This run uses the ASAP7 PDK with modified .lib files. The gates' delay, capacitance and power values were changed, so the results differ from those of the original ASAP7. The other PDK files (.lef, .gds, wire RC) are unchanged.

--- src/rtl/ex_alu_unit_pkg.sv ---
// Shared encodings for the EX-stage ALU: ALU operation codes, main-control
// ALUOp classes and R-type funct values.
package ex_alu_unit_pkg;

    typedef enum logic [2:0] {
        ALU_AND = 3'b000,
        ALU_OR  = 3'b001,
        ALU_ADD = 3'b010,
        ALU_NOR = 3'b100,
        ALU_SUB = 3'b110,
        ALU_SLT = 3'b111
    } alu_op_e;

    localparam logic [2:0] ALUOP_MEM   = 3'b000;
    localparam logic [2:0] ALUOP_BEQ   = 3'b001;
    localparam logic [2:0] ALUOP_RTYPE = 3'b010;
    localparam logic [2:0] ALUOP_ANDI  = 3'b011;
    localparam logic [2:0] ALUOP_ORI   = 3'b100;
    localparam logic [2:0] ALUOP_SLTI  = 3'b101;
    localparam logic [2:0] ALUOP_ADDI  = 3'b110;
    localparam logic [2:0] ALUOP_RSVD  = 3'b111;

    localparam logic [5:0] FUNCT_ADD = 6'b100000;
    localparam logic [5:0] FUNCT_SUB = 6'b100010;
    localparam logic [5:0] FUNCT_AND = 6'b100100;
    localparam logic [5:0] FUNCT_OR  = 6'b100101;
    localparam logic [5:0] FUNCT_NOR = 6'b100111;
    localparam logic [5:0] FUNCT_SLT = 6'b101010;

endpackage

--- src/rtl/ex_alu_unit_if.sv ---
// Operand, control and result bundle between the EX stage and the ALU unit.
interface ex_alu_unit_if;

    logic        en;
    logic [2:0]  alu_op;
    logic [5:0]  funct;
    logic [31:0] a;
    logic [31:0] b;
    logic [31:0] pc_plus4;
    logic [31:0] imm;
    logic [2:0]  op;
    logic [31:0] result_q;
    logic        zero_q;
    logic [31:0] br_target_q;
    logic        br_of_q;

    modport master (
        output en, alu_op, funct, a, b, pc_plus4, imm,
        input  op, result_q, zero_q, br_target_q, br_of_q
    );

    modport slave (
        input  en, alu_op, funct, a, b, pc_plus4, imm,
        output op, result_q, zero_q, br_target_q, br_of_q
    );

endinterface

--- src/rtl/ex_alu_unit_add32.sv ---
// 32-bit adder with carry-out, used for the branch-target computation.
module add32 (
    input  logic [31:0] a,
    input  logic [31:0] b,
    output logic [31:0] sum,
    output logic        cout
);

    assign {cout, sum} = {1'b0, a} + {1'b0, b};

endmodule

--- src/rtl/ex_alu_unit.sv ---
// EX-stage ALU: ALU-control decode, 32-bit datapath and branch-target adder,
// all captured in one enable-gated output register.
module ex_alu_unit
    import ex_alu_unit_pkg::*;
(
    input logic          clk,
    input logic          rst_n,
    ex_alu_unit_if.slave bus
);

    alu_op_e     op;
    logic [31:0] result_d;
    logic        zero_d;
    logic [31:0] br_target_d;
    logic        br_of_d;
    logic [31:0] imm_sh;

    logic [31:0] result_q;
    logic        zero_q;
    logic [31:0] br_target_q;
    logic        br_of_q;

    // NOTE: assign a default before the case so every path drives op and no latch is inferred.
    always_comb begin
        op = ALU_ADD;
        case (bus.alu_op)
            ALUOP_MEM:   op = ALU_ADD;
            ALUOP_BEQ:   op = ALU_SUB;
            ALUOP_ANDI:  op = ALU_AND;
            ALUOP_ORI:   op = ALU_OR;
            ALUOP_SLTI:  op = ALU_SLT;
            ALUOP_ADDI:  op = ALU_ADD;
            ALUOP_RSVD:  op = ALU_ADD;
            ALUOP_RTYPE: begin
                case (bus.funct)
                    FUNCT_ADD: op = ALU_ADD;
                    FUNCT_SUB: op = ALU_SUB;
                    FUNCT_AND: op = ALU_AND;
                    FUNCT_OR:  op = ALU_OR;
                    FUNCT_NOR: op = ALU_NOR;
                    FUNCT_SLT: op = ALU_SLT;
                    default:   op = ALU_ADD;
                endcase
            end
            default:     op = ALU_ADD;
        endcase
    end

    assign bus.op = op;

    // Signed compare rather than the sign of a-b, so overflow cannot flip SLT.
    always_comb begin
        result_d = bus.a + bus.b;
        case (op)
            ALU_AND: result_d = bus.a & bus.b;
            ALU_OR:  result_d = bus.a | bus.b;
            ALU_NOR: result_d = ~(bus.a | bus.b);
            ALU_SUB: result_d = bus.a - bus.b;
            ALU_SLT: result_d = ($signed(bus.a) < $signed(bus.b)) ? 32'd1 : 32'd0;
            default: result_d = bus.a + bus.b;
        endcase
        zero_d = (result_d == 32'h0);
    end

    assign imm_sh = bus.imm << 2;

    add32 u_br_add (
        .a    (bus.pc_plus4),
        .b    (imm_sh),
        .sum  (br_target_d),
        .cout (br_of_d)
    );

    // NOTE: sequential state uses non-blocking assignments so all flops update together.
    always_ff @(posedge clk or negedge rst_n) begin
        if (!rst_n) begin
            result_q    <= 32'h0;
            zero_q      <= 1'b0;
            br_target_q <= 32'h0;
            br_of_q     <= 1'b0;
        end else if (bus.en) begin
            result_q    <= result_d;
            zero_q      <= zero_d;
            br_target_q <= br_target_d;
            br_of_q     <= br_of_d;
        end
    end

    assign bus.result_q    = result_q;
    assign bus.zero_q      = zero_q;
    assign bus.br_target_q = br_target_q;
    assign bus.br_of_q     = br_of_q;

endmodule

--- src/flat_wrapper.sv ---
// flat-port wrapper written by rule: the top's interface ports become plain ports
module ex_alu_unit_flat import ex_alu_unit_pkg::*;
  (clk, rst_n, bus_en, bus_alu_op, bus_funct, bus_a, bus_b, bus_pc_plus4, bus_imm, bus_op, bus_result_q, bus_zero_q, bus_br_target_q, bus_br_of_q);
  ex_alu_unit_if bus_i ();
  input logic clk;
  input logic rst_n;
  input wire logic [$bits(bus_i.en)-1:0] bus_en;
  input wire logic [$bits(bus_i.alu_op)-1:0] bus_alu_op;
  input wire logic [$bits(bus_i.funct)-1:0] bus_funct;
  input wire logic [$bits(bus_i.a)-1:0] bus_a;
  input wire logic [$bits(bus_i.b)-1:0] bus_b;
  input wire logic [$bits(bus_i.pc_plus4)-1:0] bus_pc_plus4;
  input wire logic [$bits(bus_i.imm)-1:0] bus_imm;
  output wire logic [$bits(bus_i.op)-1:0] bus_op;
  output wire logic [$bits(bus_i.result_q)-1:0] bus_result_q;
  output wire logic [$bits(bus_i.zero_q)-1:0] bus_zero_q;
  output wire logic [$bits(bus_i.br_target_q)-1:0] bus_br_target_q;
  output wire logic [$bits(bus_i.br_of_q)-1:0] bus_br_of_q;
  assign bus_i.en = bus_en;
  assign bus_i.alu_op = bus_alu_op;
  assign bus_i.funct = bus_funct;
  assign bus_i.a = bus_a;
  assign bus_i.b = bus_b;
  assign bus_i.pc_plus4 = bus_pc_plus4;
  assign bus_i.imm = bus_imm;
  assign bus_op = bus_i.op;
  assign bus_result_q = bus_i.result_q;
  assign bus_zero_q = bus_i.zero_q;
  assign bus_br_target_q = bus_i.br_target_q;
  assign bus_br_of_q = bus_i.br_of_q;
  ex_alu_unit u_core (.clk(clk), .rst_n(rst_n), .bus(bus_i));
endmodule
--- config.mk ---
export PLATFORM = asap7
export DESIGN_NAME = ex_alu_unit_flat
export DESIGN_NICKNAME = d
export VERILOG_FILES = /design/src/rtl/ex_alu_unit_pkg.sv /design/src/rtl/ex_alu_unit_if.sv /design/src/rtl/ex_alu_unit_add32.sv /design/src/rtl/ex_alu_unit.sv /design/src/flat_wrapper.sv
export SDC_FILE = /design/constraint.sdc
export NUM_CORES = 1
export LEC_CHECK = 0
export ABC_AREA = 1
export BUFFER_PORTS_ARGS = -buffer_cell BUFx2_ASAP7_75t_R
export CAP_MARGIN = 20
export CORE_MARGIN = 2
export CORE_UTILIZATION = 45
export CORNER = TC
export CTS_CLUSTER_SIZE = 16
export DETAILED_ROUTE_END_ITERATION = 12
export MAX_ROUTING_LAYER = M5
export PLACE_DENSITY = 0.65
export SLEW_MARGIN = 15
export SYNTH_ARGS = -nofsm -noshare
export SYNTH_HDL_FRONTEND = slang
export SYNTH_SLANG_ARGS = --single-unit
export TC_NLDM_LIB_FILES = /design/modified/asap7sc7p5t_AO_RVT_TT_nldm_211120.lib /design/modified/asap7sc7p5t_INVBUF_RVT_TT_nldm_220122.lib /design/modified/asap7sc7p5t_OA_RVT_TT_nldm_211120.lib /design/modified/asap7sc7p5t_SIMPLE_RVT_TT_nldm_211120.lib /design/modified/asap7sc7p5t_SEQ_RVT_TT_nldm_220123.lib
--- constraint.sdc ---
# times in ps, capacitances in fF
create_clock -name clk -period 330 [get_ports clk]
set_clock_uncertainty 10 [all_clocks]
set_input_delay 82.5 -clock clk [delete_from_list [all_inputs] [get_ports clk]]
set_output_delay 82.5 -clock clk [all_outputs]
set_load 2 [all_outputs]
--- asap7_excerpts/config.mk ---
# Some lines of asap7/config.mk
# The design's config.mk overrides what is set with ?=.
export DONT_USE_CELLS          = *x1p*_ASAP7* *xp*_ASAP7*
export DONT_USE_CELLS          += SDF* ICG*
export IO_PLACER_H             ?= M4
export IO_PLACER_V             ?= M5
export MIN_ROUTING_LAYER       ?= M2
export MIN_CLK_ROUTING_LAYER   ?= M4
export MAX_ROUTING_LAYER       ?= M7
--- asap7_excerpts/tech.lef ---
# Some lines of asap7/lef/asap7_tech_1x_201209.lef
LAYER M2
  TYPE ROUTING ;
  DIRECTION HORIZONTAL ;
  WIDTH 0.018 ;
  PITCH 0.045 0.036 ;
END M2
LAYER M3
  TYPE ROUTING ;
  DIRECTION VERTICAL ;
  PITCH 0.036 ;
  WIDTH 0.018 ;
END M3
LAYER M4
  TYPE ROUTING ;
  DIRECTION HORIZONTAL ;
  PITCH 0.048 ;
  WIDTH 0.024 ;
END M4
LAYER M5
  TYPE ROUTING ;
  DIRECTION VERTICAL ;
  PITCH 0.048 ;
  WIDTH 0.024 ;
END M5
LAYER M6
  TYPE ROUTING ;
  DIRECTION HORIZONTAL ;
  PITCH 0.064 ;
  WIDTH 0.032 ;
END M6
LAYER M7
  TYPE ROUTING ;
  DIRECTION VERTICAL ;
  PITCH 0.064 ;
  WIDTH 0.032 ;
  TYPE ROUTING ;
  DIRECTION VERTICAL ;
END M7
# Some lines of asap7/lef/asap7sc7p5t_28_R_1x_220121a.lef
SITE asap7sc7p5t
  CLASS CORE ;
  SIZE 0.054 BY 0.270 ;
END asap7sc7p5t
--- asap7_excerpts/setRC.tcl ---
# Some lines of asap7/setRC.tcl
# kohm/um and fF/um, for estimates until the routed wires are extracted.
set_layer_rc -layer M2 -resistance 4.62311E-02 -capacitance 1.84542E-01
set_layer_rc -layer M3 -resistance 3.63251E-02 -capacitance 1.53955E-01
set_layer_rc -layer M4 -resistance 2.03083E-02 -capacitance 1.89434E-01
set_layer_rc -layer M5 -resistance 1.93005E-02 -capacitance 1.71593E-01
set_layer_rc -layer M6 -resistance 1.18619E-02 -capacitance 1.76146E-01
set_layer_rc -layer M7 -resistance 1.25311E-02 -capacitance 1.47030E-01
set_wire_rc -signal -resistance 3.23151E-02 -capacitance 1.73323E-01
set_wire_rc -clock -resistance 5.13971E-02 -capacitance 1.44549E-01
--- asap7_excerpts/modified/cells.lib ---
/* modified .lib: these are not the original PDK's values */
/* An excerpt, not the whole library; the values are the modified ones that the flow read. It holds,
   for a selection of cell families, the type with the most instances after synthesis of run 1. It
   also covers part of the worst setup path after layout of run 1. Delay tables are given for some
   arcs of that path, cut to the rows and columns near its slews and loads. Where several tables fit
   an arc's edges, the slowest sets its delay; tables that set no delay on this path are left out.
   The other tables are samples, cut to their first index points. Units and nominal conditions, the
   same in each file, are given once. Other cells, attributes and tables are omitted. */
/* /design/modified/asap7sc7p5t_AO_RVT_TT_nldm_211120.lib (modified) */
library (asap7sc7p5t_AO_RVT_TT_nldm_211120) {
  delay_model : table_lookup;
  capacitive_load_unit (1,ff);
  leakage_power_unit : "1pW";
  time_unit : "1ps";
  voltage_unit : "1V";
  nom_voltage : 0.7;
  lu_table_template (delay_template_7x7_x1) {
    variable_1 : input_net_transition;
    variable_2 : total_output_net_capacitance;
  }
  cell (AO21x1_ASAP7_75t_R) {
    area : 0.08748;
    leakage_power () {
      value : 186.853;
    }
    pin (Y) {
      direction : output;
      function : "(A1 * A2) + (B)";
      timing () {
        related_pin : "A1";
        timing_sense : positive_unate;
        timing_type : combinational;
        cell_rise (delay_template_7x7_x1) {
          index_1 ("5, 10");
          index_2 ("0.72, 1.44, 2.88");
          values ( \
            "17.5016, 20.9368, 27.1787", \
            "18.6646, 22.098, 28.3343" \
          );
        }
      }
    }
    pin (A1) {
      direction : input;
      capacitance : 0.478181;
    }
    pin (A2) {
      direction : input;
      capacitance : 0.490217;
    }
    pin (B) {
      direction : input;
      capacitance : 0.490834;
    }
  }
}
/* /design/modified/asap7sc7p5t_INVBUF_RVT_TT_nldm_220122.lib (modified) */
library (asap7sc7p5t_INVBUF_RVT_TT_nldm_211120) {
  lu_table_template (delay_template_7x7_x1) {
    variable_1 : input_net_transition;
    variable_2 : total_output_net_capacitance;
  }
  cell (BUFx2_ASAP7_75t_R) {
    area : 0.0729;
    leakage_power () {
      value : 143.247;
    }
    pin (Y) {
      direction : output;
      function : "A";
      timing () {
        related_pin : "A";
        timing_sense : positive_unate;
        timing_type : combinational;
        cell_fall (delay_template_7x7_x1) {
          index_1 ("5, 10");
          index_2 ("1.44, 2.88");
          values ( \
            "10.712, 12.4803", \
            "11.6895, 13.4703" \
          );
        }
      }
    }
    pin (A) {
      direction : input;
      capacitance : 0.528936;
    }
  }
  cell (INVx1_ASAP7_75t_R) {
    area : 0.04374;
    leakage_power () {
      value : 78.273;
    }
    pin (Y) {
      direction : output;
      function : "!A";
      timing () {
        related_pin : "A";
        timing_sense : negative_unate;
        timing_type : combinational;
        cell_rise (delay_template_7x7_x1) {
          index_1 ("5, 10, 20");
          index_2 ("1.44, 2.88");
          values ( \
            "9.74284, 15.4197", \
            "11.4997, 17.1398", \
            "15.1159, 20.953" \
          );
        }
      }
    }
    pin (A) {
      direction : input;
      capacitance : 0.68812;
    }
  }
}
/* /design/modified/asap7sc7p5t_OA_RVT_TT_nldm_211120.lib (modified) */
library (asap7sc7p5t_OA_RVT_TT_nldm_211120) {
  lu_table_template (delay_template_7x7_x1) {
    variable_1 : input_net_transition;
    variable_2 : total_output_net_capacitance;
  }
  power_lut_template (power_template_7x7_x1) {
    variable_1 : input_transition_time;
    variable_2 : total_output_net_capacitance;
  }
  cell (OA21x2_ASAP7_75t_R) {
    area : 0.10206;
    pin (Y) {
      direction : output;
      function : "(A1 * B) + (A2 * B)";
      timing () {
        related_pin : "A1";
        timing_sense : positive_unate;
        timing_type : combinational;
        cell_fall (delay_template_7x7_x1) {
          index_1 ("10, 20");
          index_2 ("1.44, 2.88, 5.76");
          values ( \
            "14.5677, 16.5843, 19.9161", \
            "16.0314, 18.0456, 21.3794" \
          );
        }
      }
      timing () {
        related_pin : "B";
        timing_sense : positive_unate;
        timing_type : combinational;
        when : "(A1 * !A2)";
        cell_fall (delay_template_7x7_x1) {
          index_1 ("5, 10");
          index_2 ("1.44, 2.88");
          values ( \
            "9.80716, 11.54", \
            "10.8519, 12.5831" \
          );
        }
      }
    }
    pin (A1) {
      direction : input;
      capacitance : 0.593512;
    }
    pin (A2) {
      direction : input;
      capacitance : 0.625833;
    }
    pin (B) {
      direction : input;
      capacitance : 0.61274;
    }
  }
  cell (OAI21x1_ASAP7_75t_R) {
    area : 0.11664;
    leakage_power () {
      value : 205.925;
    }
    pin (Y) {
      direction : output;
      function : "(!A1 * !A2) + (!B)";
      timing () {
        related_pin : "A2";
        timing_sense : negative_unate;
        timing_type : combinational;
        cell_rise (delay_template_7x7_x1) {
          index_1 ("5, 10");
          index_2 ("5.76, 11.52");
          values ( \
            "17.372, 30.3022", \
            "18.1931, 31.1204" \
          );
        }
      }
      internal_power () {
        related_pin : "B";
        when : "(!A1 * A2)";
        rise_power (power_template_7x7_x1) {
          index_1 ("5, 10, 20");
          index_2 ("0.72, 1.44");
          values ( \
            "0.537225, 0.542995", \
            "0.521577, 0.532027", \
            "0.514777, 0.517831" \
          );
        }
      }
    }
    pin (A1) {
      direction : input;
      capacitance : 1.19027;
    }
    pin (A2) {
      direction : input;
      capacitance : 1.01917;
    }
    pin (B) {
      direction : input;
      capacitance : 1.33824;
    }
  }
}
/* /design/modified/asap7sc7p5t_SIMPLE_RVT_TT_nldm_211120.lib (modified) */
library (asap7sc7p5t_SIMPLE_RVT_TT_nldm_211120) {
  lu_table_template (delay_template_7x7_x1) {
    variable_1 : input_net_transition;
    variable_2 : total_output_net_capacitance;
  }
  power_lut_template (power_template_7x7_x1) {
    variable_1 : input_transition_time;
    variable_2 : total_output_net_capacitance;
  }
  cell (AND2x2_ASAP7_75t_R) {
    area : 0.08748;
    leakage_power () {
      value : 202.211;
    }
    pin (Y) {
      direction : output;
      function : "(A * B)";
      timing () {
        related_pin : "A";
        timing_sense : positive_unate;
        timing_type : combinational;
        cell_rise (delay_template_7x7_x1) {
          index_1 ("5, 10, 20");
          index_2 ("1.44, 2.88");
          values ( \
            "11.773, 13.9439", \
            "12.5068, 14.6712", \
            "13.9055, 16.0661" \
          );
        }
      }
      internal_power () {
        related_pin : "B";
        rise_power (power_template_7x7_x1) {
          index_1 ("5, 10, 20");
          index_2 ("1.44, 2.88, 5.76");
          values ( \
            "0.169844, 0.177533, 0.185407", \
            "0.166564, 0.174168, 0.182222", \
            "0.160654, 0.165068, 0.172092" \
          );
        }
      }
    }
    pin (A) {
      direction : input;
      capacitance : 0.420494;
    }
    pin (B) {
      direction : input;
      capacitance : 0.4579;
    }
  }
  cell (FAx1_ASAP7_75t_R) {
    area : 0.20412;
    leakage_power () {
      value : 333.137;
    }
    pin (CON) {
      direction : output;
      function : "(!A * !B) + (!A * !CI) + (!B * !CI)";
      timing () {
        related_pin : "A";
        timing_sense : negative_unate;
        timing_type : combinational;
        cell_rise (delay_template_7x7_x1) {
          index_1 ("5, 10, 20");
          index_2 ("0.72, 1.44");
          values ( \
            "15.7377, 20.3543", \
            "17.0486, 21.7093", \
            "19.3943, 24.0491" \
          );
        }
      }
    }
    pin (SN) {
      direction : output;
      function : "(A * B * !CI) + (A * !B * CI) + (!A * B * CI) + (!A * !B * !CI)";
    }
    pin (A) {
      direction : input;
      capacitance : 1.75388;
    }
    pin (B) {
      direction : input;
      capacitance : 1.91684;
    }
    pin (CI) {
      direction : input;
      capacitance : 1.43468;
    }
  }
  cell (NAND2x1_ASAP7_75t_R) {
    area : 0.08748;
    leakage_power () {
      value : 75.7255;
    }
    pin (Y) {
      direction : output;
      function : "(!A) + (!B)";
      timing () {
        related_pin : "B";
        timing_sense : negative_unate;
        timing_type : combinational;
        cell_fall (delay_template_7x7_x1) {
          index_1 ("20, 40, 80");
          index_2 ("1.44, 2.88");
          values ( \
            "13.371, 18.1006", \
            "17.2372, 23.6304", \
            "21.8157, 30.6208" \
          );
        }
      }
    }
    pin (A) {
      direction : input;
      capacitance : 0.792146;
    }
    pin (B) {
      direction : input;
      capacitance : 0.792265;
    }
  }
  cell (NOR2x1_ASAP7_75t_R) {
    area : 0.08748;
    leakage_power () {
      value : 125.556;
    }
    pin (Y) {
      direction : output;
      function : "(!A * !B)";
      timing () {
        related_pin : "A";
        timing_sense : negative_unate;
        timing_type : combinational;
        cell_rise (delay_template_7x7_x1) {
          index_1 ("5, 10, 20");
          index_2 ("0.72, 1.44");
          values ( \
            "8.35653, 10.8827", \
            "9.71036, 12.2565", \
            "11.8598, 14.693" \
          );
        }
      }
    }
    pin (A) {
      direction : input;
      capacitance : 0.991346;
    }
    pin (B) {
      direction : input;
      capacitance : 1.00701;
    }
  }
  cell (OR2x2_ASAP7_75t_R) {
    area : 0.08748;
    leakage_power () {
      value : 154.692;
    }
    pin (Y) {
      direction : output;
      function : "(A) + (B)";
      timing () {
        related_pin : "A";
        timing_sense : positive_unate;
        timing_type : combinational;
        cell_rise (delay_template_7x7_x1) {
          index_1 ("5, 10, 20");
          index_2 ("1.44, 2.88, 5.76");
          values ( \
            "16.2604, 19.2253, 24.5293", \
            "17.8108, 20.7898, 26.0962", \
            "20.7702, 23.7107, 29.0149" \
          );
        }
      }
    }
    pin (A) {
      direction : input;
      capacitance : 0.461112;
    }
    pin (B) {
      direction : input;
      capacitance : 0.473895;
    }
  }
  cell (TIEHIx1_ASAP7_75t_R) {
    area : 0.04374;
    leakage_power () {
      value : 0.63132;
    }
    pin (H) {
      direction : output;
      function : "1";
    }
  }
  cell (XOR2x2_ASAP7_75t_R) {
    area : 0.16038;
    leakage_power () {
      value : 205.794;
    }
    pin (Y) {
      direction : output;
      function : "(A * !B) + (!A * B)";
      timing () {
        related_pin : "A";
        timing_sense : positive_unate;
        timing_type : combinational;
        when : "!B";
        cell_rise (delay_template_7x7_x1) {
          index_1 ("5, 10");
          index_2 ("1.44, 2.88");
          values ( \
            "15.6782, 18.3371", \
            "16.4992, 19.1563" \
          );
        }
      }
    }
    pin (A) {
      direction : input;
      capacitance : 0.837962;
    }
    pin (B) {
      direction : input;
      capacitance : 0.884548;
    }
  }
}
/* /design/modified/asap7sc7p5t_SEQ_RVT_TT_nldm_220123.lib (modified) */
library (asap7sc7p5t_SEQ_RVT_TT_nldm_220123) {
  lu_table_template (delay_template_7x7) {
    variable_1 : input_net_transition;
    variable_2 : total_output_net_capacitance;
  }
  power_lut_template (passive_power_template_7x1) {
    variable_1 : input_transition_time;
  }
  cell (DFFASRHQNx1_ASAP7_75t_R) {
    area : 0.37908;
    leakage_power () {
      value : 406.863;
    }
    pin (QN) {
      direction : output;
      function : "IQN";
      timing () {
        related_pin : "CLK";
        timing_sense : non_unate;
        timing_type : rising_edge;
        cell_rise (delay_template_7x7) {
          index_1 ("5, 10");
          index_2 ("0.72, 1.44");
          values ( \
            "39.4902, 43.4839", \
            "40.8182, 44.8106" \
          );
        }
      }
    }
    pin (CLK) {
      direction : input;
      capacitance : 0.41198;
      internal_power () {
        when : "(!D * !RESETN * !SETN * !QN)";
        rise_power (passive_power_template_7x1) {
          index_1 ("5, 10");
          values ( \
            "0.325757, 0.322212" \
          );
        }
      }
    }
    pin (D) {
      direction : input;
      capacitance : 0.499894;
    }
    pin (RESETN) {
      direction : input;
      capacitance : 0.658413;
    }
    pin (SETN) {
      direction : input;
      capacitance : 0.960711;
    }
    ff (IQN,IQNN) {
      clear : "!SETN";
      clocked_on : "CLK";
      next_state : "!D";
      preset : "!RESETN";
    }
  }
}
Results with the modified .lib:
==> Cells and area after synthesis of run 1, for the excerpt's cell types <==
{ "synth_cells_by_type": {"columns": ["cell", "n", "total_area_um2"], "rows": [
  ["AND2x2", 264, 23.095],
  ["INVx1", 255, 11.154],
  ["OAI21x1", 240, 27.994],
  ["NAND2x1", 153, 13.384],
  ["NOR2x1", 151, 13.209],
  ["OA21x2", 92, 9.390],
  ["XOR2x2", 84, 13.472],
  ["AO21x1", 82, 7.173],
  ["DFFASRHQNx1", 66, 25.019],
  ["BUFx2", 34, 2.479],
  ["OR2x2", 12, 1.050],
  ["FAx1", 3, 0.612],
  ["TIEHIx1", 1, 0.044],
  ["types not in the excerpt (20)", 224, 26.536],
  ["all cells", 1661, 174.610]
]} }

==> Slew, load and delay along the final worst setup path of run 1 <==
Extracted parasitics: loads include the wires, and delays are computed at the effective capacitance, not at the whole load.
{ "layout_launch": {"kind": "input port to output port", "port_arrival_ps": 82.5} }
{ "layout_path_arcs": {"columns": ["cell", "arc", "edge_in_out", "input_wire_delay_ps", "in_slew_ps", "fanout", "load_fF", "arc_delay_ps", "t_out_ps"], "rows": [
  ["BUFx2", "A to Y", "fall to fall", 0.1, 0.2, 3, 1.75, 10.1, 92.7],
  ["INVx1", "A to Y", "fall to rise", 0.1, 6.3, 3, 2.09, 12.7, 105.5],
  ["NAND2x1", "B to Y", "rise to fall", 0.1, 21.1, 2, 1.92, 15.1, 120.7],
  ["OA21x2", "A1 to Y", "fall to fall", 0.1, 18.4, 2, 2.07, 16.6, 137.5],
  ["OA21x2", "B to Y", "fall to fall", 0.1, 7.9, 1, 1.06, 9.9, 147.5],
  ["OAI21x1", "A2 to Y", "fall to rise", 0.1, 5.8, 7, 7.73, 21.2, 168.8],
  ["BUFx3", "A to Y", "rise to rise", 1.4, 44.7, 12, 16.92, 24.9, 195.1],
  ["BUFx2", "A to Y", "rise to rise", 7.1, 40.4, 1, 2.23, 17.0, 219.3]
]} }
{ "layout_path_end": {"arrival_ps": 219.5, "required_time_ps": 237.5, "path_slack_ps": 18.0} }

Results with the modified .lib:
==> results of run 1 <==
[report_power, final]
part           internal, mW  leakage (nW)  switching (mW)
logic                 0.486           176           0.463
registers             0.308          16.1          0.0212
clock network        0.0726          2.15          0.0927
total                 0.867           194           0.577
[metrics by stage]
stage               TNS [ps]  instances  utilization  setup WS (ps)  hold slack [ps]
global placement       -1.95       2092        0.523          -1.95             31.1
CTS                        0       2108        0.527           20.9             31.2
floorplan                  0       1726            -           3.60             30.1
detailed placement     -5.71       2092        0.523          -4.72             31.6
finish                     0       2108        0.527           18.0             31.3
global route               0       2108        0.527           13.1             32.6
[flip-flops by register name, summed over array words and instances (netlist names)]
signal and flops:
u_core.bus.br_target_q 32, u_core.bus.result_q 32, u_core.bus.br_of_q 1, u_core.bus.zero_q 1
[cell families after synthesis]
logic type	share of synthesized area
simple gates	0.352
compound gates	0.304
buf+inv	0.0804
xor+xnor	0.114
flops	0.143
fa+ha+maj	0.00576
other cells	0.000251
[critical path: cells and delay by family]
kind                   cells  cell delay, ps
buffers and inverters      4              65
AO/OA/AOI/OAI              3              48
AND/OR/NAND/NOR            1              15
[final timing paths]
check | from | endpoint | slack, ps | cells after the start
min | u_core.bus.br_target_q[4]$_DFFE_PN0P_ | u_core.bus.br_target_q[4]$_DFFE_PN0P_ | 31 | 1
max reg2reg | u_core.bus.br_target_q[11]$_DFFE_PN0P_ | u_core.bus.br_target_q[11]$_DFFE_PN0P_ | 225 | 2
max | bus_funct[0] | bus_op[1] | 18 | 8
max in group asynchronous | rst_n | u_core.bus.result_q[2]$_DFFE_PN0P_ | 205 | 1
min reg2reg | u_core.bus.br_target_q[4]$_DFFE_PN0P_ | u_core.bus.br_target_q[4]$_DFFE_PN0P_ | 31 | 1
min in group asynchronous | rst_n | u_core.bus.br_target_q[1]$_DFFE_PN0P_ | 60 | 1
[area by class of cell]
type                    instances  area, um^2
well taps                     144        4.20
clock inverters                 7       0.583
multi-input cells            1300         136
inverters                     257        11.3
flip-flops and latches         66        25.0
fillers                      2188         180
tie cells                      66        2.89
clock buffers                   9       0.919
repair buffers                259        20.4
[cells in the final DEF (no fill, tap or decap), types with 2 or more instances in the layout]
| cell type | instances |
|---|---|
| AOI21x1 | 51 |
| NOR2x1 | 151 |
| BUFx2 | 206 |
| BUFx4 | 9 |
| OAI22x1 | 10 |
| AND3x1 | 68 |
| NOR3x1 | 4 |
| NAND3x1 | 7 |
| NAND2x1 | 153 |
| INVx2 | 2 |
| INVx4 | 4 |
| XOR2x2 | 84 |
| OA211x2 | 4 |
| DFFASRHQNx1 | 66 |
| TIEHIx1 | 66 |
| NAND2x2 | 5 |
| OR3x1 | 9 |
| XNOR2x2 | 40 |
| AO21x1 | 82 |
| INVx3 | 3 |
| AND2x2 | 264 |
| AND4x1 | 12 |
| OR2x2 | 12 |
| OAI21x1 | 240 |
| INVx1 | 254 |
| OA21x2 | 92 |
| BUFx6f | 10 |
| MAJx2 | 3 |
| FAx1 | 3 |
| BUFx3 | 42 |
[per-layer routing]
layer  share of wire  routed length, um
M2              0.38               1810
M3              0.47               2210
M6                 0                  0
M4              0.10                493
M7                 0                  0
M5             0.041                191
==> reports/summary.txt, run 1 <==
Area growth, synth to finish: 15.0%
synthesized area: 175 um^2
row count: 72
status: finished clean
Routed WL per cell: 2.23 um
M4 usage: 0.0215
final count of hold timing violations: 0
FF+latch count, synth: 66
pwr dens: 7190 mW/mm^2
post-route ant nets: 0
top-count cell post-synth: AND2x2
initial core utilization: 0.458
Synth Warn #: 1
critical path class: input pin to output port
# nets final: 2102
post-CTS setup buffers: 0
Startpoint Class: input pin
Synth area leader: OAI21x1
vias per cell: 6.91
antenna fix cells: 0
post-synth top area share: 0.160
DR iter-0 viols: 197
max-cap viol count: 0
gr ovfl total: 0
Worst Setup End Kind: output port
Synth area leaders: OAI21x1, DFFASRHQNx1, AND2x2
critical path peak fanout: 12
HP Class: register to register
Overall Power: 1.44 mW
Hold Buf Count CTS: 0
routed wire length: 4700 um
TritonCTS clock tree: done
IO buf count: 206
H-tree depth: 3
Worst-Skew Late Latency: 35 ps
Commonest cells post-synth: AND2x2, INVx1, OAI21x1
largest net degree at the start of global routing: 70
Synth cell types: 33
Slew headroom: 0.456
DRC Markers: 0
root buffer cell: BUFx4
io pins: 209
Max Fclk: 3200 MHz
first-pass GRT wire length: 7050 um
sink count of the clock tree: 66
Core ar.: 381 um^2
crit share post-route: 0.946
GRT Max-Usage Layer: M2
final max-slew violation count: 0
sequential area share after synthesis: 0.143
dpl cell area: 199 um^2
share of cells above drive strength 1: 0.400
CP required: 238 ps
Post-synth top flop: DFFASRHQNx1
async set-reset flop share out of synthesis: 1.00
VDD IR max: 0.00235 V
Slew @ Worst Pin: 174 ps
Die Span Y: 23.7 um
Via Count: 14.6k
Tmin final: 312 ps
CTS Buffer Depth: 2
final number of setup-violating endpoints: 0
CP Cell Sequence: BUFx2, INVx1, NAND2x1, OA21x2, OA21x2, OAI21x1, BUFx3, BUFx2
RSZ-0062 raised after global routing: false
full die area: 562 um^2
cell count after synthesis: 1661
CTS resizes: 0
syn avg cell area: 0.105 um^2
M3 Use GR: 0.197
total CTS buffers: 9
CP max stage cell: BUFx3
number of global-route vias before repair: 13.1k
total track usage: 0.128
Pleak: 194 nW
DP HPWL: 4150 um
clk slew on worst S/H paths: 14 ps
Finished Cell Area: 201 um^2
CP arrival: 220 ps
GR Layer Usage M2: 0.231
DRT Pass-1 Iters: 4
max incr delay on CP: 25 ps
RD Place Congestion: 0.678
Die Span X: 23.7 um
Power figures use the tool's default switching activity.
==> inputs of run 2 (changes only) <==
clock period = 400 ps   (was 330 ps; I/O delays follow)
Results with the modified .lib:
==> run 2 against run 1 <==
Cell area is 1.5% lower. Wire length is 0.55% lower. Critical path depth stayed put. Global-route usage hardly changed. Register-to-register slack better by 71 ps. Power is 16% lower. Largest power group unchanged.
==> reports/summary.txt, run 2 (synthesized netlist as in run 1, its figures left out) <==
status: finished clean (unchanged)
Tmin final: 354 ps
Slew headroom: 0.450 (was 0.456)
clk slew on worst S/H paths: 14 ps (about the same)
routed wire length: 4670 um (was 4700 um)
setup tns final: 0 ps (unchanged)
DP HPWL: 4110 um (was 4150 um)
total track usage: 0.128 (about the same)
combinational share of power: 0.634 (was 0.657)
CTS resizes: 0 (unchanged)
# nets final: 2068 (was 2102)
CP required: 290 ps (was 238 ps)
critical path class: input pin to output port (unchanged)
final std cells w/o fill: 2073 (was 2108)
Startpoint Class: input pin (unchanged)
Clock power frac: 0.141 (was 0.114)
Max Fclk: 2830 MHz
Pleak: 189 nW (was 194 nW)
Routed WL per cell: 2.25 um (was 2.23 um)
vias per cell: 6.94 (was 6.91)
crit share post-route: 0.884
HP Class: register to register (unchanged)
biggest regs: u_core.bus.br_target_q x32, u_core.bus.result_q x32 (unchanged)
first-pass GRT wire length: 7000 um (was 7050 um)
max-cap viol count: 0 (unchanged)
Die Span Y: 23.7 um (unchanged)
commonest non-fill, non-tap cells in the layout: AND2x2, INVx1, OAI21x1, BUFx2, NAND2x1 (unchanged)
total CTS buffers: 9 (unchanged)
Net Sw Frac: 0.381 (was 0.400)
final number of setup-violating endpoints: 0 (unchanged)
IO buf count: 206 (unchanged)
H-tree depth: 3 (unchanged)
row count: 72 (unchanged)
RSZ-0062 raised after global routing: false (unchanged)
Core ar.: 381 um^2 (unchanged)
VDD IR max: 0.00224 V (was 0.00235 V)
Area growth, synth to finish: 13.3% (was 15.0%)
Worst-Skew Late Latency: 34 ps (was 35 ps)
Int Power: 0.747 mW (was 0.867 mW)
CP arrival: 244 ps (was 220 ps)
post-CTS setup buffers: 0 (unchanged)
Hold Buf Count CTS: 0 (unchanged)
DRT Pass-1 Iters: 4 (unchanged)
switching power: 0.460 mW (was 0.577 mW)
Placed Instances: 2058 (was 2092)
post-route ant nets: 0 (unchanged)
final max-slew violation count: 0 (unchanged)
register share of total power: 0.225 (was 0.228)
critical path peak fanout: 12 (unchanged)
largest net degree at the start of global routing: 80 (was 70)
Die Span X: 23.7 um (unchanged)
pwr dens: 6100 mW/mm^2 (was 7190 mW/mm^2)
gr ovfl total: 0 (unchanged)
Worst Setup End Kind: output port (unchanged)
Via Count: 14.4k (was 14.6k)
initial core utilization: 0.458 (unchanged)
final count of hold timing violations: 0 (unchanged)
number of global-route vias before repair: 12.9k (was 13.1k)
DRC Markers: 0 (unchanged)
leading cell type in the layout, fill and taps excluded: AND2x2 (unchanged)
CTS Buffer Depth: 2 (unchanged)
io pins: 209 (unchanged)
DR iter-0 viols: 240 (was 197)
sink count of the clock tree: 66 (unchanged)
full die area: 562 um^2 (unchanged)
Overall Power: 1.21 mW (was 1.44 mW)
share of cells above drive strength 1: 0.389 (was 0.400)
root buffer cell: BUFx4 (unchanged)
TritonCTS clock tree: done (unchanged)
Slew @ Worst Pin: 176 ps (was 174 ps)
antenna fix cells: 0 (unchanged)
RD Place Congestion: 0.670 (was 0.678)
## run 2: cell count changes in the layout (fill, tap and decap cells not counted)
cell,delta
BUFx10,+2
BUFx2,+1
BUFx3,-27
BUFx6f,-6
BUFx8,+2
INVx3,-3
INVx4,-3
INVx5,-1
## run 2: cell type report
type	count	area (um^2)
timing repair buffer	225	16.9
fill	2216	183
tie	66	2.89
inverter	257	11.3
sequential	66	25.0
multi-input combinational	1300	136
tap	144	4.20
clock buffer	15	1.95
## run 2: per-stage QoR
| stage | util | setup WS (ps) | hold slack, ps | area, um^2 |
|---|---|---|---|---|
| floorplan | - | 56.1 | 30.1 | 177 |
| global placement | 0.514 | 27.7 | 31.1 | 196 |
| detailed placement | 0.514 | 26.0 | 31.4 | 196 |
| CTS | 0.519 | 49.9 | 31.2 | 198 |
| global route | 0.519 | 42.8 | 32.8 | 198 |
| finish | 0.519 | 46.5 | 31.3 | 198 |
## run 2: path summary, 6_finish.rpt
kind,startpoint,endpoint,slack [ps],cells after the start
min in group asynchronous,rst_n,u_core.bus.br_target_q[1]$_DFFE_PN0P_,76,1
hold reg to reg,u_core.bus.br_target_q[4]$_DFFE_PN0P_,u_core.bus.br_target_q[4]$_DFFE_PN0P_,31,1
setup reg to reg,u_core.bus.br_target_q[11]$_DFFE_PN0P_,u_core.bus.br_target_q[11]$_DFFE_PN0P_,296,2
hold / removal,u_core.bus.br_target_q[4]$_DFFE_PN0P_,u_core.bus.br_target_q[4]$_DFFE_PN0P_,31,1
setup / recovery,bus_funct[0],bus_op[1],46,8
max in group asynchronous,rst_n,u_core.bus.br_target_q[9]$_DFFE_PN0P_,260,1
## run 2: metal layers
| layer | GRT usage | vias up | wire length (um) |
|---|---|---|---|
| M5 | 0.0249 | 0 | 186 |
| M6 | - | 0 | 0 |
| M4 | 0.0187 | 123 | 475 |
| M2 | 0.236 | 7733 | 1840 |
| M7 | - | - | 0 |
| M1 | - | 5765 | - |
| M3 | 0.196 | 756 | 2170 |
## run 2: worst max-delay path, stage by stage
cell	delay [ps]
BUFx2	10
INVx1	13
NAND2x1	15
OA21x2	17
OA21x2	10
OAI21x1	24
BUFx3	27
BUFx2	17
## run 2: power by group through the flow
| stage | clock network (mW) | registers, mW | logic, mW |
|---|---|---|---|
| floorplan | 0 | 0.274 | 0.605 |
| global placement | 0 | 0.275 | 0.761 |
| detailed placement | 0 | 0.276 | 0.765 |
| CTS | 0.174 | 0.272 | 0.767 |
| global route | 0.179 | 0.274 | 0.799 |
| finish | 0.170 | 0.272 | 0.765 |
==> inputs of run 3 (changes only) <==
ABC_AREA = 0   (was 1)
CORE_MARGIN = unset   (was 2)
Results with the modified .lib:
==> run 3 against run 2 <==
The flow now finishes with violations (negative setup slack). Wire length is 5.4% lower. Cell area is 1.8% higher. Sequential cell count stayed put. Cell count is 6.0% lower. Critical endpoint is now u_core.bus.zero_q$_DFFE_PN0P_. Combinational power is 5.5% higher. Synthesized cell count is 19% lower. Core utilization is 5.5 points higher. Clock-buffer cell count is 4 lower. Register-to-register slack worse by 3 ps. Global-route usage is 2.8 points higher.
==> reports/summary.txt, run 3 <==
status: finished with violations (was finished clean)
failing checks: negative setup slack
DP HPWL: 3730 um (was 4110 um)
Startpoint Class: input pin (unchanged)
Overall Power: 1.23 mW (was 1.21 mW)
# nets final: 1949 (was 2068)
post-route ant nets: 0 (unchanged)
FF+latch count, synth: 66 (unchanged)
Worst Hold Depth: 1 (unchanged)
Layout fillers: 2013 (was 2216)
Reg2Reg Setup Slack: 293 ps (was 296 ps)
Routed WL per cell: 2.27 um (was 2.25 um)
VDD IR max: 0.00209 V (was 0.00224 V)
routed wire length: 4420 um (was 4670 um)
leading cell type in the layout, fill and taps excluded: BUFx3 (was AND2x2)
first-pass GRT wire length: 6770 um (was 7000 um)
DRC Markers: 0 (unchanged)
reg-to-reg critical path startpoint: u_core.bus.zero_q$_DFFE_PN0P_ (was u_core.bus.br_target_q[11]$_DFFE_PN0P_)
Area growth, synth to finish: 25.4% (was 13.3%)
Worst R2R Path Depth: 2 (unchanged)
critical path peak fanout: 3 (was 12)
vias per cell: 7.50 (was 6.94)
Worst Hold Launch: u_core.bus.result_q[24]$_DFFE_PN0P_ (was u_core.bus.br_target_q[4]$_DFFE_PN0P_)
Synth area leader: DFFASRHQNx1 (was OAI21x1)
syn avg cell area: 0.119 um^2 (was 0.105 um^2)
root buffer cell: BUFx4 (unchanged)
CP Cell Sequence: BUFx12f, INVx5, AND2x4, FAx1, OR2x2, AO221x1, AO32x1, AO21x1, AO21x2, AO221x1, AOI221x1, AND4x1, AND5x1, AND5x1, AO22x2 (was BUFx2, INVx1, NAND2x1, OA21x2, OA21x2, OAI21x1, BUFx3, BUFx2)
total CTS buffers: 9 (unchanged)
DRT Pass-1 Iters: 4 (unchanged)
H-tree depth: 3 (unchanged)
final max-slew violation count: 0 (unchanged)
top-count cell post-synth: AND2x2 (unchanged)
pwr dens: 6110 mW/mm^2 (was 6100 mW/mm^2)
M3 Wirelength: 2140 um (was 2170 um)
HP Class: register to register (unchanged)
initial core utilization: 0.458 (about the same)
Setup WS post-layout: -31.8 ps (was 46.5 ps)
row count: 69 (was 72)
reg2reg end: u_core.bus.zero_q$_DFFE_PN0P_ (was u_core.bus.br_target_q[11]$_DFFE_PN0P_)
share of cells above drive strength 1: 0.556 (was 0.389)
final number of setup-violating endpoints: 1 (was 0)
max-cap viol count: 0 (unchanged)
number of global-route vias before repair: 13.2k (was 12.9k)
Post-synth top flop: DFFASRHQNx1 (unchanged)
Commonest cells post-synth: AND2x2, AO21x1, INVx1 (was AND2x2, INVx1, OAI21x1)
Synth cell types: 46 (was 33)
Detail Route M4 WL: 448 um (was 475 um)
final count of hold timing violations: 0 (unchanged)
async set-reset flop share out of synthesis: 1.00 (unchanged)
clk slew on worst S/H paths: 14 ps (about the same)
Die Span Y: 20.9 um (was 23.7 um)
Via Count: 14.6k (was 14.4k)
Slew @ Worst Pin: 173 ps (was 176 ps)
Core ar.: 351 um^2 (was 381 um^2)
CP max stage cell: AO32x1 (was BUFx3)
io pins: 209 (unchanged)
CP required: 410 ps (was 290 ps)
Worst-Skew Late Latency: 34 ps (about the same)
RD Place Congestion: 0.680 (was 0.670)
synthesized area: 161 um^2 (was 175 um^2)
Placed Instances: 1925 (was 2058)
Max Fclk: 2320 MHz (was 2830 MHz)
DRT M2 WL: 1740 um (was 1840 um)
cell count after synthesis: 1353 (was 1661)
Die Span X: 20.9 um (was 23.7 um)
final std cells w/o fill: 1949 (was 2073)
CP arrival: 442 ps (was 244 ps)
Tmin final: 432 ps (was 354 ps)
DR iter-0 viols: 367 (was 240)
Synth Warn #: 1 (unchanged)
multi-input logic area: 124 um^2 (was 136 um^2)
sequential area share after synthesis: 0.156 (was 0.143)
hold endpoint: u_core.bus.result_q[24]$_DFFE_PN0P_ (was u_core.bus.br_target_q[4]$_DFFE_PN0P_)
crit share post-route: 1.08 (was 0.884)
Worst Setup End Kind: register (was output port)
CTS Buffer Depth: 2 (unchanged)
sink count of the clock tree: 66 (unchanged)
critical path class: input pin to register (was input pin to output port)
total track usage: 0.156 (was 0.128)
largest net degree at the start of global routing: 81 (was 80)
biggest regs: u_core.bus.br_target_q x32, u_core.bus.result_q x32 (unchanged)
register area: 25.0 um^2 (unchanged)
gr ovfl total: 0 (unchanged)
IO buf count: 206 (unchanged)
RSZ-0062 raised after global routing: true (was false)
Hold Buf Count CTS: 0 (unchanged)
full die area: 437 um^2 (was 562 um^2)
top layer in use: M5 (unchanged)
Synth area leaders: DFFASRHQNx1, XNOR2x2, AND2x2 (was OAI21x1, DFFASRHQNx1, AND2x2)
post-synth top area share: 0.156 (was 0.160)
antenna fix cells: 0 (unchanged)
TritonCTS clock tree: done (unchanged)
Slew headroom: 0.461 (was 0.450)
Pleak: 193 nW (was 189 nW)
commonest non-fill, non-tap cells in the layout: BUFx3, BUFx2, AND2x2, AO21x1, INVx1 (was AND2x2, INVx1, OAI21x1, BUFx2, NAND2x1)
max incr delay on CP: 42 ps (was 27 ps)
[run 3: repair_timing]
| action | CTS | global route |
|---|---|---|
| gates resized for setup | 6 | 3 |
| pin swaps | 13 | 14 |
| endpoints found under the setup margin | 2 | 3 |
| setup buffers | 4 | 4 |
[run 3: area by class of cell]
cell class / instances / area share
Clock buffer: 11 / 0.00579
Clock inverter: 5 / 0.00195
Inverter: 130 / 0.0287
Multi-Input combinational cell: 1071 / 0.614
Sequential cell: 66 / 0.124
Tap cell: 138 / 0.0200
Tie cell: 66 / 0.0143
Timing Repair Buffer: 462 / 0.191
[run 3: worst max path at each step]
stage	startpoint	to	slack, ps	cells after the start
after floorplan	bus_b[0]	u_core.bus.zero_q$_DFFE_PN0P_	-56	14
after global placement	bus_a[0]	u_core.bus.zero_q$_DFFE_PN0P_	-69	16
after detailed placement	bus_a[0]	u_core.bus.zero_q$_DFFE_PN0P_	-75	16
after CTS	bus_a[0]	u_core.bus.zero_q$_DFFE_PN0P_	-32	16
after global routing	bus_a[0]	u_core.bus.zero_q$_DFFE_PN0P_	-37	15
final	bus_a[0]	u_core.bus.zero_q$_DFFE_PN0P_	-32	15
[run 3: routing by layer]
layer / global-route usage / vias to the layer above
M7: - / -
M6: - / 0
M5: 0.0176 / 0
M4: 0.0186 / 117
M3: 0.249 / 914
M2: 0.293 / 7946
M1: - / 5639
[run 3: power breakdown]
part | internal, mW | switching [mW] | leakage, nW
clock | 0.0684 | 0.0709 | 2.12
sequential | 0.266 | 0.0190 | 17.0
combinational | 0.483 | 0.324 | 174
total | 0.818 | 0.413 | 193
[run 3: logic make-up after synthesis]
group / count (synthesis) / share of synthesized area
other cells: 1 / 0.000272
compound gates: 438 / 0.328
buf+inv: 215 / 0.0754
flops: 66 / 0.156
fa+ha+maj: 63 / 0.0528
simple gates: 418 / 0.236
xor+xnor: 152 / 0.152
[run 3: through the flow]
step	cell area (um^2)	utilization	worst slack, ps	setup TNS, ps	hold WS [ps]
2_1_floorplan	164	-	-55.6	-57.9	30.1
3_3_place_gp	199	0.566	-68.8	-329	34.7
3_5_place_dp	199	0.566	-74.8	-397	34.5
4_1_cts	201	0.572	-31.9	-31.9	35.0
5_1_grt	201	0.574	-37.0	-44.4	35.5
6_report	201	0.574	-31.8	-31.8	34.5
[run 3: worst max-delay path: cells and delay by family]
kind	cells	cell delay, ps
buffers and inverters	2	13
AND/OR/NAND/NOR	5	102
adder cells (fa/ha/maj)	1	17
AO/OA/AOI/OAI	7	208
